### src/rtl/packet_queue_bank_if.sv
// ---------------------------------------------------------------------------
// packet_queue_bank_if
//
// Bundles the host-side Avalon-MM slave signals and the scheduler dequeue
// port of packet_queue_bank into one interface.
//
// Signals:
//   chipselect, write, read  Avalon slave strobes (host -> bank)
//   address   [ADDR_W]       queue / drop-counter address
//   writedata [DATA_W]       enqueue data
//   readdata  [DATA_W]       registered read data (bank -> host)
//   deq_req                  scheduler dequeue request
//   deq_sel   [clog2(NUM_Q)] queue selected for dequeue
//   deq_valid                deq_data holds a dequeued entry
//   deq_data  [DATA_W]       dequeued entry
//   empty, full [NUM_Q]      per-queue status flags
//
// Modports:
//   master  host + scheduler side (drives requests, observes results)
//   slave   the queue bank itself
// ---------------------------------------------------------------------------
interface packet_queue_bank_if #(
    parameter int NUM_Q  = 4,
    parameter int DATA_W = 8,
    parameter int ADDR_W = 3
);
    localparam int SEL_W = $clog2(NUM_Q);

    logic              chipselect;
    logic              write;
    logic              read;
    logic [ADDR_W-1:0] address;
    logic [DATA_W-1:0] writedata;
    logic [DATA_W-1:0] readdata;
    logic              deq_req;
    logic [SEL_W-1:0]  deq_sel;
    logic              deq_valid;
    logic [DATA_W-1:0] deq_data;
    logic [NUM_Q-1:0]  empty;
    logic [NUM_Q-1:0]  full;

    modport master (
        output chipselect, write, read, address, writedata, deq_req, deq_sel,
        input  readdata, deq_valid, deq_data, empty, full
    );

    modport slave (
        input  chipselect, write, read, address, writedata, deq_req, deq_sel,
        output readdata, deq_valid, deq_data, empty, full
    );
endinterface

### src/rtl/packet_queue_bank.sv
// ---------------------------------------------------------------------------
// packet_queue_bank
//
// Bank of NUM_Q independent circular FIFOs. The host enqueues bytes through
// an Avalon-MM slave and reads back per-queue occupancy and overflow drop
// counts; a scheduler pulls entries through one registered dequeue port.
//
// Ports:
//   clk     system clock
//   reset   synchronous, active-high reset
//   irq     (only with PQB_DROP_IRQ_EN) high while any drop counter != 0
//   bus     packet_queue_bank_if.slave (Avalon slave + dequeue + flags)
//
// Address map:
//   a <  NUM_Q          write: enqueue into queue a; read: occupancy
//   NUM_Q <= a < 2NUM_Q write: clear drop counter; read: drop counter
//   otherwise           reads return 0, writes ignored
//
// Optional feature macro: PQB_DROP_IRQ_EN
// ---------------------------------------------------------------------------
module packet_queue_bank #(
    parameter int NUM_Q  = 4,
    parameter int DATA_W = 8,
    parameter int DEPTH  = 4,
    parameter int CNT_W  = 8,
    parameter int ADDR_W = 3
) (
    input  logic clk,
    input  logic reset,
`ifdef PQB_DROP_IRQ_EN
    output logic irq,
`endif
    packet_queue_bank_if.slave bus
);
    localparam int PTR_W  = $clog2(DEPTH);
    localparam int CNT_QW = PTR_W + 1;
    localparam int SEL_W  = $clog2(NUM_Q);

    localparam logic [CNT_QW-1:0] CNT_FULL = CNT_QW'(DEPTH);
    localparam logic [CNT_W-1:0]  DROP_MAX = {CNT_W{1'b1}};

    logic [DATA_W-1:0] mem      [NUM_Q][DEPTH];
    logic [PTR_W-1:0]  wr_ptr   [NUM_Q];
    logic [PTR_W-1:0]  rd_ptr   [NUM_Q];
    logic [CNT_QW-1:0] count    [NUM_Q];
    logic [CNT_W-1:0]  drop_cnt [NUM_Q];

    logic [NUM_Q-1:0]  enq_req;
    logic [NUM_Q-1:0]  enq_ok;
    logic [NUM_Q-1:0]  deq_go;
    logic [NUM_Q-1:0]  drop;
    logic [NUM_Q-1:0]  clr;
    logic [DATA_W-1:0] head_data;
    logic [DATA_W-1:0] rd_value;

    // Per-queue request decode. A full queue still accepts an enqueue when
    // the same queue is dequeued this cycle, since the slot frees up at the
    // same edge. An empty queue never dequeues, so there is no bypass.
    always_comb begin
        enq_req   = '0;
        enq_ok    = '0;
        deq_go    = '0;
        drop      = '0;
        clr       = '0;
        head_data = '0;
        for (int i = 0; i < NUM_Q; i++) begin
            enq_req[i] = bus.chipselect && bus.write && (bus.address == ADDR_W'(i));
            clr[i]     = bus.chipselect && bus.write && (bus.address == ADDR_W'(NUM_Q + i));
            deq_go[i]  = bus.deq_req && (bus.deq_sel == SEL_W'(i)) && (count[i] != '0);
            enq_ok[i]  = enq_req[i] && ((count[i] != CNT_FULL) || deq_go[i]);
            drop[i]    = enq_req[i] && !enq_ok[i];
            if (deq_go[i]) begin
                head_data = mem[i][rd_ptr[i]];
            end
        end
    end

    // Host read mux, sampled from the pre-update registered state.
    always_comb begin
        rd_value = '0;
        for (int i = 0; i < NUM_Q; i++) begin
            if (bus.address == ADDR_W'(i)) begin
                rd_value = DATA_W'(count[i]);
            end
            if (bus.address == ADDR_W'(NUM_Q + i)) begin
                rd_value = DATA_W'(drop_cnt[i]);
            end
        end
    end

    // Pointers, occupancy and drop counters. Pointers wrap naturally because
    // DEPTH is a power of two. A host clear beats a same-cycle overflow.
    always_ff @(posedge clk) begin
        if (reset) begin
            for (int i = 0; i < NUM_Q; i++) begin
                wr_ptr[i]   <= '0;
                rd_ptr[i]   <= '0;
                count[i]    <= '0;
                drop_cnt[i] <= '0;
            end
        end else begin
            for (int i = 0; i < NUM_Q; i++) begin
                if (enq_ok[i]) begin
                    wr_ptr[i] <= wr_ptr[i] + 1'b1;
                end
                if (deq_go[i]) begin
                    rd_ptr[i] <= rd_ptr[i] + 1'b1;
                end
                if (enq_ok[i] && !deq_go[i]) begin
                    count[i] <= count[i] + 1'b1;
                end else if (!enq_ok[i] && deq_go[i]) begin
                    count[i] <= count[i] - 1'b1;
                end
                if (clr[i]) begin
                    drop_cnt[i] <= '0;
                end else if (drop[i] && (drop_cnt[i] != DROP_MAX)) begin
                    drop_cnt[i] <= drop_cnt[i] + 1'b1;
                end
            end
        end
    end

    // Entry storage is deliberately left out of reset.
    always_ff @(posedge clk) begin
        for (int i = 0; i < NUM_Q; i++) begin
            if (enq_ok[i]) begin
                mem[i][wr_ptr[i]] <= bus.writedata;
            end
        end
    end

    // Registered dequeue and read-data outputs; both hold between events.
    always_ff @(posedge clk) begin
        if (reset) begin
            bus.deq_valid <= 1'b0;
            bus.deq_data  <= '0;
            bus.readdata  <= '0;
        end else begin
            bus.deq_valid <= |deq_go;
            if (|deq_go) begin
                bus.deq_data <= head_data;
            end
            if (bus.chipselect && bus.read) begin
                bus.readdata <= rd_value;
            end
        end
    end

    always_comb begin
        bus.empty = '0;
        bus.full  = '0;
        for (int i = 0; i < NUM_Q; i++) begin
            bus.empty[i] = (count[i] == '0);
            bus.full[i]  = (count[i] == CNT_FULL);
        end
    end

`ifdef PQB_DROP_IRQ_EN
    logic any_drop;

    always_comb begin
        any_drop = 1'b0;
        for (int i = 0; i < NUM_Q; i++) begin
            if (drop_cnt[i] != '0) begin
                any_drop = 1'b1;
            end
        end
    end

    // Follows the registered counters, so it drops one cycle after the last
    // non-zero counter is cleared.
    always_ff @(posedge clk) begin
        if (reset) begin
            irq <= 1'b0;
        end else begin
            irq <= any_drop;
        end
    end
`endif

endmodule
### src/flat_wrapper.sv
// flat-port wrapper written by rule: the top's interface ports become plain ports
module packet_queue_bank_flat 
#(
    parameter int NUM_Q  = 4,
    parameter int DATA_W = 8,
    parameter int DEPTH  = 4,
    parameter int CNT_W  = 8,
    parameter int ADDR_W = 3
)
  (clk, reset, bus_chipselect, bus_write, bus_read, bus_address, bus_writedata, bus_deq_req, bus_deq_sel, bus_readdata, bus_deq_valid, bus_deq_data, bus_empty, bus_full);
  packet_queue_bank_if #(.NUM_Q(NUM_Q), .DATA_W(DATA_W), .ADDR_W(ADDR_W)) bus_i ();
  input  logic clk;
  input  logic reset;
  input wire logic [$bits(bus_i.chipselect)-1:0] bus_chipselect;
  input wire logic [$bits(bus_i.write)-1:0] bus_write;
  input wire logic [$bits(bus_i.read)-1:0] bus_read;
  input wire logic [$bits(bus_i.address)-1:0] bus_address;
  input wire logic [$bits(bus_i.writedata)-1:0] bus_writedata;
  input wire logic [$bits(bus_i.deq_req)-1:0] bus_deq_req;
  input wire logic [$bits(bus_i.deq_sel)-1:0] bus_deq_sel;
  output wire logic [$bits(bus_i.readdata)-1:0] bus_readdata;
  output wire logic [$bits(bus_i.deq_valid)-1:0] bus_deq_valid;
  output wire logic [$bits(bus_i.deq_data)-1:0] bus_deq_data;
  output wire logic [$bits(bus_i.empty)-1:0] bus_empty;
  output wire logic [$bits(bus_i.full)-1:0] bus_full;
  assign bus_i.chipselect = bus_chipselect;
  assign bus_i.write = bus_write;
  assign bus_i.read = bus_read;
  assign bus_i.address = bus_address;
  assign bus_i.writedata = bus_writedata;
  assign bus_i.deq_req = bus_deq_req;
  assign bus_i.deq_sel = bus_deq_sel;
  assign bus_readdata = bus_i.readdata;
  assign bus_deq_valid = bus_i.deq_valid;
  assign bus_deq_data = bus_i.deq_data;
  assign bus_empty = bus_i.empty;
  assign bus_full = bus_i.full;
  packet_queue_bank #(.NUM_Q(NUM_Q), .DATA_W(DATA_W), .DEPTH(DEPTH), .CNT_W(CNT_W), .ADDR_W(ADDR_W)) u_core (.clk(clk), .reset(reset), .bus(bus_i));
endmodule
### config.mk
export PLATFORM = ihp-sg13g2
export DESIGN_NAME = packet_queue_bank_flat
export DESIGN_NICKNAME = d
export VERILOG_FILES = /design/src/rtl/packet_queue_bank_if.sv /design/src/rtl/packet_queue_bank.sv /design/src/flat_wrapper.sv
export SDC_FILE = /design/constraint.sdc
export NUM_CORES = 1
export LEC_CHECK = 0
export BUFFER_PORTS_ARGS = -buffer_cell sg13g2_buf_2
export CORE_MARGIN = 20
export CORE_UTILIZATION = 30
export CTS_CLUSTER_DIAMETER = 200
export CTS_CLUSTER_SIZE = 7
export DETAILED_ROUTE_END_ITERATION = 12
export GPL_TIMING_DRIVEN = 0
export PLACE_DENSITY_LB_ADDON = 0.15
export SLEW_MARGIN = 10
export SYNTH_ARGS = -nofsm -noshare
export SYNTH_HDL_FRONTEND = slang
export SYNTH_SLANG_ARGS = --single-unit
### constraint.sdc
create_clock -name clk -period 3.7 [get_ports clk]
set_clock_uncertainty 0.2 [all_clocks]
set_input_delay 0 -clock clk [delete_from_list [all_inputs] [get_ports clk]]
set_output_delay 0 -clock clk [all_outputs]
set_load 0.05 [all_outputs]
==> results.sh, run 1 <==
export IMPL_fin_crit_sh_pct=58.9
export IMPL_grt_use_total_pct=5.82
export IMPL_h_tree_depth=3
export IMPL_remaining_drc_errors=0
export IMPL_vias_per_cell=5.70
export IMPL_yosysWarnings=1
export IMPL_final_nets=1221
export IMPL_num_antenna_cells=0
export IMPL_syn_to_final_growth_pct=21.9
export IMPL_crit_start="bus_address[1]"
export IMPL_fp_coreArea_mm2=0.0613
export IMPL_fp_dieH_um=290
export IMPL_slew_headroom_pct=82.2
export IMPL_synth_top_area_share_pct=53.6
export IMPL_cts_tree="built"
export IMPL_grt_pass1_vias=7375
export IMPL_fmax_ghz=0.458
export IMPL_peakVddDrop_uv=7000
export IMPL_postCtsSetupRepairBufs=0
export IMPL_synthFlopType="dfrbpq_1"
export IMPL_p_leak_nw=2540
export IMPL_postRouteAntennaNets=0
export IMPL_place_area_mm2=0.0208
export IMPL_nFillCells=3791
export IMPL_finalSetupTns_ns=0
export IMPL_rows=65
export IMPL_tapCellCount=0
export IMPL_r2r_start="u_core.count[0][0]"
export IMPL_worstPathArrival_ns=2.15
export IMPL_die_area_mm2=0.0841
export IMPL_clockBufferDepth=3
export IMPL_synth_area_top_cells="dfrbpq_1, mux2_1, mux4_1"
export IMPL_rr_worst_depth=10
export IMPL_yosys_area_top_type="dfrbpq_1"
export IMPL_hold_viol_final=0
export IMPL_post_place_ws_ns=1.83
export IMPL_endpoint_kind="flop"
export IMPL_grt_start_max_net_pins=9
export IMPL_io_pins=44
export IMPL_grt_pass1_wl_mm=55.3
export IMPL_worstSetupPathType="in -> reg"
export IMPL_tightest_slew_ns=0.446
export IMPL_setup_violations=0
export IMPL_die_w_um=290
export IMPL_root_buffer="buf_8"
export IMPL_synth_area_mm2=0.0188
export IMPL_max_cap_violations=0
export IMPL_min_period_ns=2.18
export IMPL_worstPathMaxFanout=8
export IMPL_hold_path_cell_count=2
export IMPL_synth_cells=866
export IMPL_ys_seq_area_share_pct=53.6
export IMPL_avgSynthCellArea_um2=21.7
export IMPL_crit_chain="dlygate4sd3_1, buf_8, nand3_1, dlygate4sd3_1, nor3_2, and2_1, buf_4, nand2_2, or2_1, buf_8, buf_1, mux2_1"
export IMPL_port_buffers=29
export IMPL_powerDensity_mw_per_mm2=247
export IMPL_cts_made_buffers=39
export IMPL_startpoint_type="primary input"
export IMPL_post_cts_resized=0
export IMPL_fin_ws_ns=1.52
export IMPL_slew_viol_final=0
export IMPL_final_area_mm2=0.0229
export IMPL_yosys_cell_types_count=37
export IMPL_dp_hpwl_mm=27.2
export IMPL_drv_fanout=0
export IMPL_min_from="u_core.bus.readdata[0]"
export IMPL_gp_congestion=0.492
export IMPL_first_pass_iters=4
export IMPL_hold_class="reg -> reg"
export IMPL_status="complete, no violations"
export IMPL_num_vias=6857
export IMPL_hold_buffers=22
export IMPL_grt_overflow=0
export IMPL_antenna_found_initial=0
export IMPL_max_stage_delay_ns=0.46
export IMPL_start_util_pct=30.6
export IMPL_cp_slowest_cell="dlygate4sd3_1"
export IMPL_cts_sinks=205
export IMPL_drive_above_1_share_pct=11.6
export IMPL_drt_total_wl_mm=36.9
export IMPL_wl_per_cell_um=30.7
export IMPL_synth_seq_cells=205
export IMPL_rsz0062_at_grt="false"
export IMPL_insertion_delay_ns=0.29
export IMPL_path_clk_slew_ns=0.02
export IMPL_drtIter0Drc=256
export IMPL_cp_data_required_time_ns=3.67
## flip-flops by register name, summed over array words and instances (netlist names)
| register | cells |
|---|---|
| u_core.mem | 128 |
| u_core.drop_cnt | 32 |
| u_core.count | 12 |
| u_core.bus.deq_data | 8 |
| u_core.bus.readdata | 8 |
| u_core.rd_ptr | 8 |
| u_core.wr_ptr | 8 |
| u_core.bus.deq_valid | 1 |
## power by group
| group | internal (mW) | switching [mW] |
|---|---|---|
| Clock | 1.47 | 0.716 |
| Sequential | 3.13 | 0.0312 |
| Combinational | 0.162 | 0.130 |
| Total | 4.76 | 0.877 |
## synth_stat cells (all sizes together), types with 18 or more instances
cell	n
dfrbpq	205
mux2	131
buf	90
nor2	64
nand2	50
o21ai	44
mux4	39
a21oi	31
a22oi	26
and2	22
nor3	22
nand3	21
xnor2	18
## placed cells by master, fill, tap and decap left out, types with 13 or more instances in the layout
master	n
nor3_1	19
nor2_1	58
buf_2	50
nand3_1	21
nand2_1	46
dfrbpq_1	205
and2_1	21
buf_1	79
o21ai_1	44
tiehi	205
nand2b_1	13
buf_8	18
mux2_1	131
mux4_1	39
buf_16	33
buf_4	21
dlygate4sd3_1	22
a22oi_1	26
xnor2_1	18
a21oi_1	30
## logic make-up after synthesis
kind of cell | after synthesis | share of synthesized area (%)
AND/OR/NAND/NOR | 242 | 11.6
flip-flops | 205 | 53.6
multiplexers | 170 | 20.6
AO/OA/AOI/OAI | 118 | 6.37
buffers and inverters | 102 | 5.63
XOR/XNOR | 28 | 2.17
other | 1 | 0.0387
## cell type report
| cell class | count | area (µm²) | share of cell area (%) |
|---|---|---|---|
| plain buffers | 90 | 991 | 4.33 |
| repair buffers | 91 | 913 | 3.99 |
| multi-input cells | 558 | 7650 | 33.5 |
| flip-flops and latches | 205 | 10000 | 43.9 |
| inverters | 12 | 65.3 | 0.286 |
| clock buffers | 42 | 1710 | 7.48 |
| tie cells | 205 | 1490 | 6.51 |
## layer usage
| metal | part of all wire, % | routed length (µm) | up-vias | GRT usage [%] |
|---|---|---|---|---|
| Metal2 | 52 | 19300 | 3061 | 13.6 |
| Metal5 | 0 | 0 | - | 0 |
| Metal1 | - | - | 3744 | - |
| Metal4 | 0.95 | 349 | 0 | 0.0204 |
| Metal3 | 47 | 17300 | 52 | 10.0 |
## worst max-delay path: cells and delay by family
family | cells | cell delay, ns
buffers and inverters | 6 | 1.33
and+or+nand+nor | 5 | 0.62
muxes | 1 | 0.19
## through the flow
| step | utilization [%] | total power [mW] | hold slack, ns | std cells |
|---|---|---|---|---|
| after CTS | 37.3 | 5.69 | 0.110 | 1203 |
| final | 37.3 | 5.64 | 0.111 | 1203 |
| after floorplan | - | 3.39 | -0.0628 | 1070 |
| after global placement | 33.4 | 3.46 | 0.0206 | 1099 |
| after detailed placement | 33.9 | 3.46 | 0.0252 | 1139 |
| after global routing | 37.3 | 5.80 | 0.123 | 1203 |
## final timing paths
path | endpoint | slack, ns
worst max-delay path | u_core.mem[2][23] | 1.52
worst min-delay path | u_core.bus.readdata[0] | 0.11
worst max register to register | u_core.bus.deq_data[3] | 1.89
worst min register to register | u_core.bus.readdata[0] | 0.11
Power figures use the tool's default switching activity.
==> inputs of run 2 (changes only) <==
--- a/config.mk
+++ b/config.mk
@@ -5,6 +5,7 @@
 export SDC_FILE = /design/constraint.sdc
 export NUM_CORES = 1
 export LEC_CHECK = 0
+export ABC_AREA = 1
 export BUFFER_PORTS_ARGS = -buffer_cell sg13g2_buf_2
 export CORE_MARGIN = 20
 export CORE_UTILIZATION = 30
==> constraint.sdc (replaced) <==
create_clock -name clk -period 2.1 [get_ports clk]
set_clock_uncertainty 0.2 [all_clocks]
set_input_delay 0 -clock clk [delete_from_list [all_inputs] [get_ports clk]]
set_output_delay 0 -clock clk [all_outputs]
set_load 0.05 [all_outputs]
==> run 2 against run 1 <==
Flip-flop and latch count stayed put. Non-clock buffer count up 21. Largest cell class unchanged. Global-route usage increased by 0.91 points. Worst hold slack worse by 0.072 ns. Cell count rose by 38%. Cell area rose by 3.8%. Via count grew 34%. Power up 88%. Critical path depth up 1.
==> results.sh, run 2 <==
export IMPL_status="complete, no violations"
export IMPL_cts_tree="built"
export IMPL_synth_area_mm2=0.0193
export IMPL_endpoint_kind="flop"
export IMPL_worstPathMaxFanout=8
export IMPL_cts_sinks=205
export IMPL_rr_worst_depth=12
export IMPL_tapCellCount=0
export IMPL_p_comb_share_pct=9.4
export IMPL_first_pass_iters=5
export IMPL_synth_area_top_cells="dfrbpq_1, nand2_1, o21ai_1"
export IMPL_vias_per_cell=5.53
export IMPL_synth_top_area_share_pct=52.1
export IMPL_drv_fanout=0
export IMPL_die_w_um=293
export IMPL_grt_overflow=0
export IMPL_remaining_drc_errors=0
export IMPL_rows=66
export IMPL_h_tree_depth=3
export IMPL_final_cell_mix="nand2_1, dfrbpq_1, tiehi"
export IMPL_yosysMostFrequentCell="nand2_1"
export IMPL_grt_pass1_vias=9305
export IMPL_power_mw=10.6
export IMPL_timing_hold_ws_ns=0.0385
export IMPL_drt_total_wl_mm=44.3
export IMPL_drive_above_1_share_pct=10.7
export IMPL_power_switching_mw=2.06
export IMPL_max_cap_violations=0
export IMPL_worstSetupPathType="in -> reg"
export IMPL_dp_hpwl_mm=33.2
export IMPL_hold_path_cell_count=7
export IMPL_start_util_pct=30.5
export IMPL_syn_to_final_growth_pct=23.1
export IMPL_slew_viol_final=0
export IMPL_clkPwrFrac_pct=36.6
export IMPL_avgSynthCellArea_um2=15.0
export IMPL_io_pins=44
export IMPL_wl_per_cell_um=26.7
export IMPL_rsz0062_at_grt="false"
export IMPL_yosys_cell_types_count=32
export IMPL_setup_violations=0
export IMPL_num_vias=9181
export IMPL_root_buffer="buf_8"
export IMPL_grt_pass1_wl_mm=66.1
export IMPL_largest_reg_flops=128
export IMPL_worstPathArrival_ns=1.94
export IMPL_startpoint_type="primary input"
export IMPL_postRouteAntennaNets=0
export IMPL_min_period_ns=1.99
export IMPL_final_nets=1678
export IMPL_antenna_found_initial=0
export IMPL_cp_data_required_time_ns=2.05
export IMPL_clockBufferDepth=3
export IMPL_slew_headroom_pct=85.2
export IMPL_seqPwrFrac_pct=54.0
export IMPL_num_antenna_cells=0
export IMPL_hold_class="in -> reg"
export IMPL_insertion_delay_ns=0.30
export IMPL_synth_common_cells="nand2_1, dfrbpq_1, o21ai_1"
export IMPL_final_common_cell="nand2_1"
export IMPL_cts_made_buffers=39
export IMPL_powerDensity_mw_per_mm2=447
export IMPL_port_buffers=43
export IMPL_fmax_ghz=0.503
export IMPL_hold_viol_final=0
export IMPL_p_int_mw=8.53
export IMPL_grt_use_total_pct=6.73
export IMPL_die_area_mm2=0.0861
export IMPL_ys_seq_area_share_pct=52.1
export IMPL_finalSetupTns_ns=0
export IMPL_fin_crit_sh_pct=94.7
export IMPL_fp_coreArea_mm2=0.0631
export IMPL_peakVddDrop_uv=7910
export IMPL_synthFlopType="dfrbpq_1"
export IMPL_yosysWarnings=1
export IMPL_tightest_slew_ns=0.370
export IMPL_path_clk_slew_ns=0.02
export IMPL_p_leak_nw=2560
export IMPL_drtIter0Drc=375
export IMPL_synth_seq_cells=205
export IMPL_p_sw_share_pct=19.5
export IMPL_synth_cells=1281
export IMPL_yosys_area_top_type="dfrbpq_1"
export IMPL_fp_dieH_um=293
export IMPL_grt_start_max_net_pins=9
export IMPL_gp_congestion=0.458
## run 2: final timing paths
kind | slack, ns | endpoint | startpoint
max | 0.11 | u_core.mem[2][25] | bus_address[0]
min | 0.04 | u_core.wr_ptr[2][0] | bus_deq_sel[1]
max reg2reg | 0.21 | u_core.bus.deq_data[7] | u_core.rd_ptr[0][0]
min reg2reg | 0.08 | u_core.mem[3][17] | u_core.mem[3][17]
## run 2: cell families after synthesis
logic type	after synthesis	synth area share, %
AND/OR/NAND/NOR	640	27.7
other	1	0.0377
multiplexers	1	0.0941
flip-flops	205	52.1
buffers and inverters	147	5.84
AO/OA/AOI/OAI	271	13.1
XOR/XNOR	16	1.20
## run 2: area by class of cell
type | instances | area (µm²)
Timing Repair Buffer | 133 | 1260
Inverter | 78 | 448
Buffer | 69 | 677
Fill cell | 4102 | 39400
Clock buffer | 42 | 1710
Sequential cell | 205 | 10000
Tie cell | 205 | 1490
Multi-Input combinational cell | 928 | 8100
## run 2: critical path, stage by stage
cell and delay (ns):
dlygate4sd3_1 0.36, buf_2 0.10, inv_4 0.05, nand2_2 0.07
nor2_2 0.12, dlygate4sd3_1 0.43, nand2_2 0.11, a21oi_2 0.13
nand3_1 0.09, buf_2 0.12, buf_2 0.09, buf_1 0.15
o21ai_1 0.11
## run 2: per-stage QoR
step	util, %	cells	cell area, µm²	setup slack [ns]
4_1_cts	37.5	1655	23700	0.0187
3_5_place_dp	34.2	1590	21600	0.106
3_3_place_gp	33.5	1528	21100	0.265
5_1_grt	37.6	1660	23700	0.00590
6_report	37.6	1660	23700	0.111
2_1_floorplan	-	1485	20800	0.344
## run 2: what timing repair did
item                                    CTS  global route
endpoints found under the hold margin    89             0
hold buffers                             23             0
gates resized for setup                   0             3
endpoints found under the setup margin    0            20
setup buffers                             0             5
## run 2: power by group through the flow
stage | Sequential, mW | Combinational, mW | Clock, mW
2_1_floorplan | 5.77 | 0.610 | 0
3_3_place_gp | 5.76 | 0.952 | 0
3_5_place_dp | 5.76 | 0.983 | 0
4_1_cts | 5.72 | 1.01 | 3.96
5_1_grt | 5.74 | 1.12 | 4.10
6_report | 5.72 | 0.995 | 3.88
## run 2: routing by layer
metal	global-route usage, %	vias to the layer above	wire length (µm)
Metal5	0	-	23
Metal4	0.145	4	648
Metal3	10.4	76	18800
Metal2	17.1	4144	24800
Metal1	-	4957	-
==> inputs of run 3 (changes only) <==
--- a/config.mk
+++ b/config.mk
@@ -12,7 +12,6 @@
 export CTS_CLUSTER_DIAMETER = 200
 export CTS_CLUSTER_SIZE = 7
 export DETAILED_ROUTE_END_ITERATION = 12
-export GPL_TIMING_DRIVEN = 0
 export PLACE_DENSITY_LB_ADDON = 0.15
 export SLEW_MARGIN = 10
 export SYNTH_ARGS = -nofsm -noshare
==> constraint.sdc (replaced) <==
create_clock -name clk -period 2.1 [get_ports clk]
set_clock_uncertainty 0.2 [all_clocks]
set_input_delay 0.525 -clock clk [delete_from_list [all_inputs] [get_ports clk]]
set_output_delay 0.525 -clock clk [all_outputs]
set_load 0.05 [all_outputs]
==> run 3 against run 2 <==
Cell area is 2.6% lower. Flip-flop and latch count stayed put. Via count is 1.2% lower. Wire length is 7.5% lower. Sequential power hardly changed. First-iteration DRC count is 0.27% lower. Non-clock buffer count is 46 lower. Maximum frequency is 15% higher. Cell count is 2.8% lower. Global-route usage is 0.45 points lower. Worst hold slack better by 0.045 ns. Die area stayed put.
==> results.sh, run 3 (synthesis results as in run 2) <==
export IMPL_status="complete, no violations"
export IMPL_fin_ws_ns=0.368
export IMPL_cp_data_required_time_ns=1.37
export IMPL_grt_pass1_vias=9262
export IMPL_antenna_found_initial=0
export IMPL_max_stage_delay_ns=0.25
export IMPL_final_nets=1632
export IMPL_grt_use_total_pct=6.28
export IMPL_first_pass_iters=6
export IMPL_post_place_ws_ns=0.103
export IMPL_largest_reg_flops=128
export IMPL_slew_headroom_pct=84.2
export IMPL_finalSetupTns_ns=0
export IMPL_clockBufferDepth=3
export IMPL_syn_to_final_growth_pct=19.8
export IMPL_h_tree_depth=3
export IMPL_wl_per_cell_um=25.4
export IMPL_crit_chain="nor2_2, inv_1, nor2_1, buf_2"
export IMPL_remaining_drc_errors=0
export IMPL_die_w_um=293
export IMPL_root_buffer="buf_8"
export IMPL_final_area_mm2=0.0231
export IMPL_rsz0062_at_grt="false"
export IMPL_slew_viol_final=0
export IMPL_worstPathArrival_ns=1.01
export IMPL_fp_coreArea_mm2=0.0631
export IMPL_num_antenna_cells=0
export IMPL_path_clk_slew_ns=0.02
export IMPL_max_cap_violations=0
export IMPL_grt_pass1_wl_mm=62.7
export IMPL_drtIter0Drc=374
export IMPL_port_buffers=43
export IMPL_final_common_cell="nand2_1"
export IMPL_setup_violations=0
export IMPL_hold_class="reg -> reg"
export IMPL_rows=66
export IMPL_timing_hold_ws_ns=0.0839
export IMPL_die_area_mm2=0.0861
export IMPL_dp_hpwl_mm=31.8
export IMPL_hold_viol_final=0
export IMPL_startpoint_type="flop"
export IMPL_hold_buffers=0
export IMPL_fin_crit_sh_pct=82.5
export IMPL_insertion_delay_ns=0.29
export IMPL_drv_fanout=0
export IMPL_p_leak_nw=2590
export IMPL_grt_overflow=0
export IMPL_start_util_pct=30.5
export IMPL_worstPathMaxFanout=5
export IMPL_peakVddDrop_uv=13600
export IMPL_fp_dieH_um=293
export IMPL_worstSetupPathType="reg -> out"
export IMPL_tightest_slew_ns=0.395
export IMPL_postRouteAntennaNets=0
export IMPL_num_vias=9067
export IMPL_post_cts_resized=0
export IMPL_min_period_ns=1.73
export IMPL_postCtsSetupRepairBufs=0
export IMPL_grt_start_max_net_pins=9
export IMPL_drt_total_wl_mm=41.0
export IMPL_tapCellCount=0
export IMPL_cts_sinks=205
export IMPL_io_pins=44
export IMPL_cp_slowest_cell="dfrbpq_1"
export IMPL_power_mw=10.5
export IMPL_place_area_mm2=0.0214
export IMPL_final_cell_mix="nand2_1, dfrbpq_1, tiehi"
export IMPL_powerDensity_mw_per_mm2=456
export IMPL_cts_made_buffers=39
export IMPL_drive_above_1_share_pct=9.85
export IMPL_gp_congestion=0.459
export IMPL_cts_tree="built"
export IMPL_fmax_ghz=0.577
export IMPL_vias_per_cell=5.62
export IMPL_endpoint_kind="output pin"
==> run 3: final cells by class <==
type / instances / area [µm²]
inverters: 78 / 448
fillers: 4130 / 40000
flip-flops and latches: 205 / 10000
repair buffers: 156 / 1310
tie cells: 205 / 1490
clock buffers: 42 / 1710
multi-input cells: 928 / 8100
==> run 3: worst paths after layout <==
| kind | start | end | slack [ns] | depth (start not counted) |
|---|---|---|---|---|
| worst min register to register | u_core.mem[0][26] | u_core.mem[0][26] | 0.08 | 2 |
| worst min-delay path | u_core.mem[0][26] | u_core.mem[0][26] | 0.08 | 2 |
| worst max-delay path | u_core.count[3][0] | bus_empty[3] | 0.37 | 4 |
| worst max register to register | u_core.drop_cnt[0][16] | u_core.drop_cnt[0][18] | 0.46 | 8 |
==> run 3: worst max-delay path, delay by kind of cell (launching register included) <==
family / cells / cell delay, ns
DFF: 1 / 0.25
buffers and inverters: 2 / 0.25
and+or+nand+nor: 2 / 0.21
==> run 3: through the flow <==
| step | instances | utilization (%) |
|---|---|---|
| floorplan | 1485 | - |
| global placement | 1572 | 33.9 |
| detailed placement | 1572 | 33.9 |
| CTS | 1614 | 36.6 |
| global route | 1614 | 36.6 |
| finish | 1614 | 36.6 |
==> run 3: power breakdown <==
| group | internal (mW) | total (mW) | switching (mW) |
|---|---|---|---|
| Combinational | 0.306 | 0.939 | 0.633 |
| Clock | 2.59 | 3.88 | 1.29 |
| Sequential | 5.61 | 5.72 | 0.109 |
| Total | 8.51 | 10.5 | 2.03 |
==> run 3: layer usage <==
layer,GRT usage [%],routed length [µm]
Metal2,16.0,23100
Metal4,0,510
Metal5,0,9
Metal3,9.71,17400
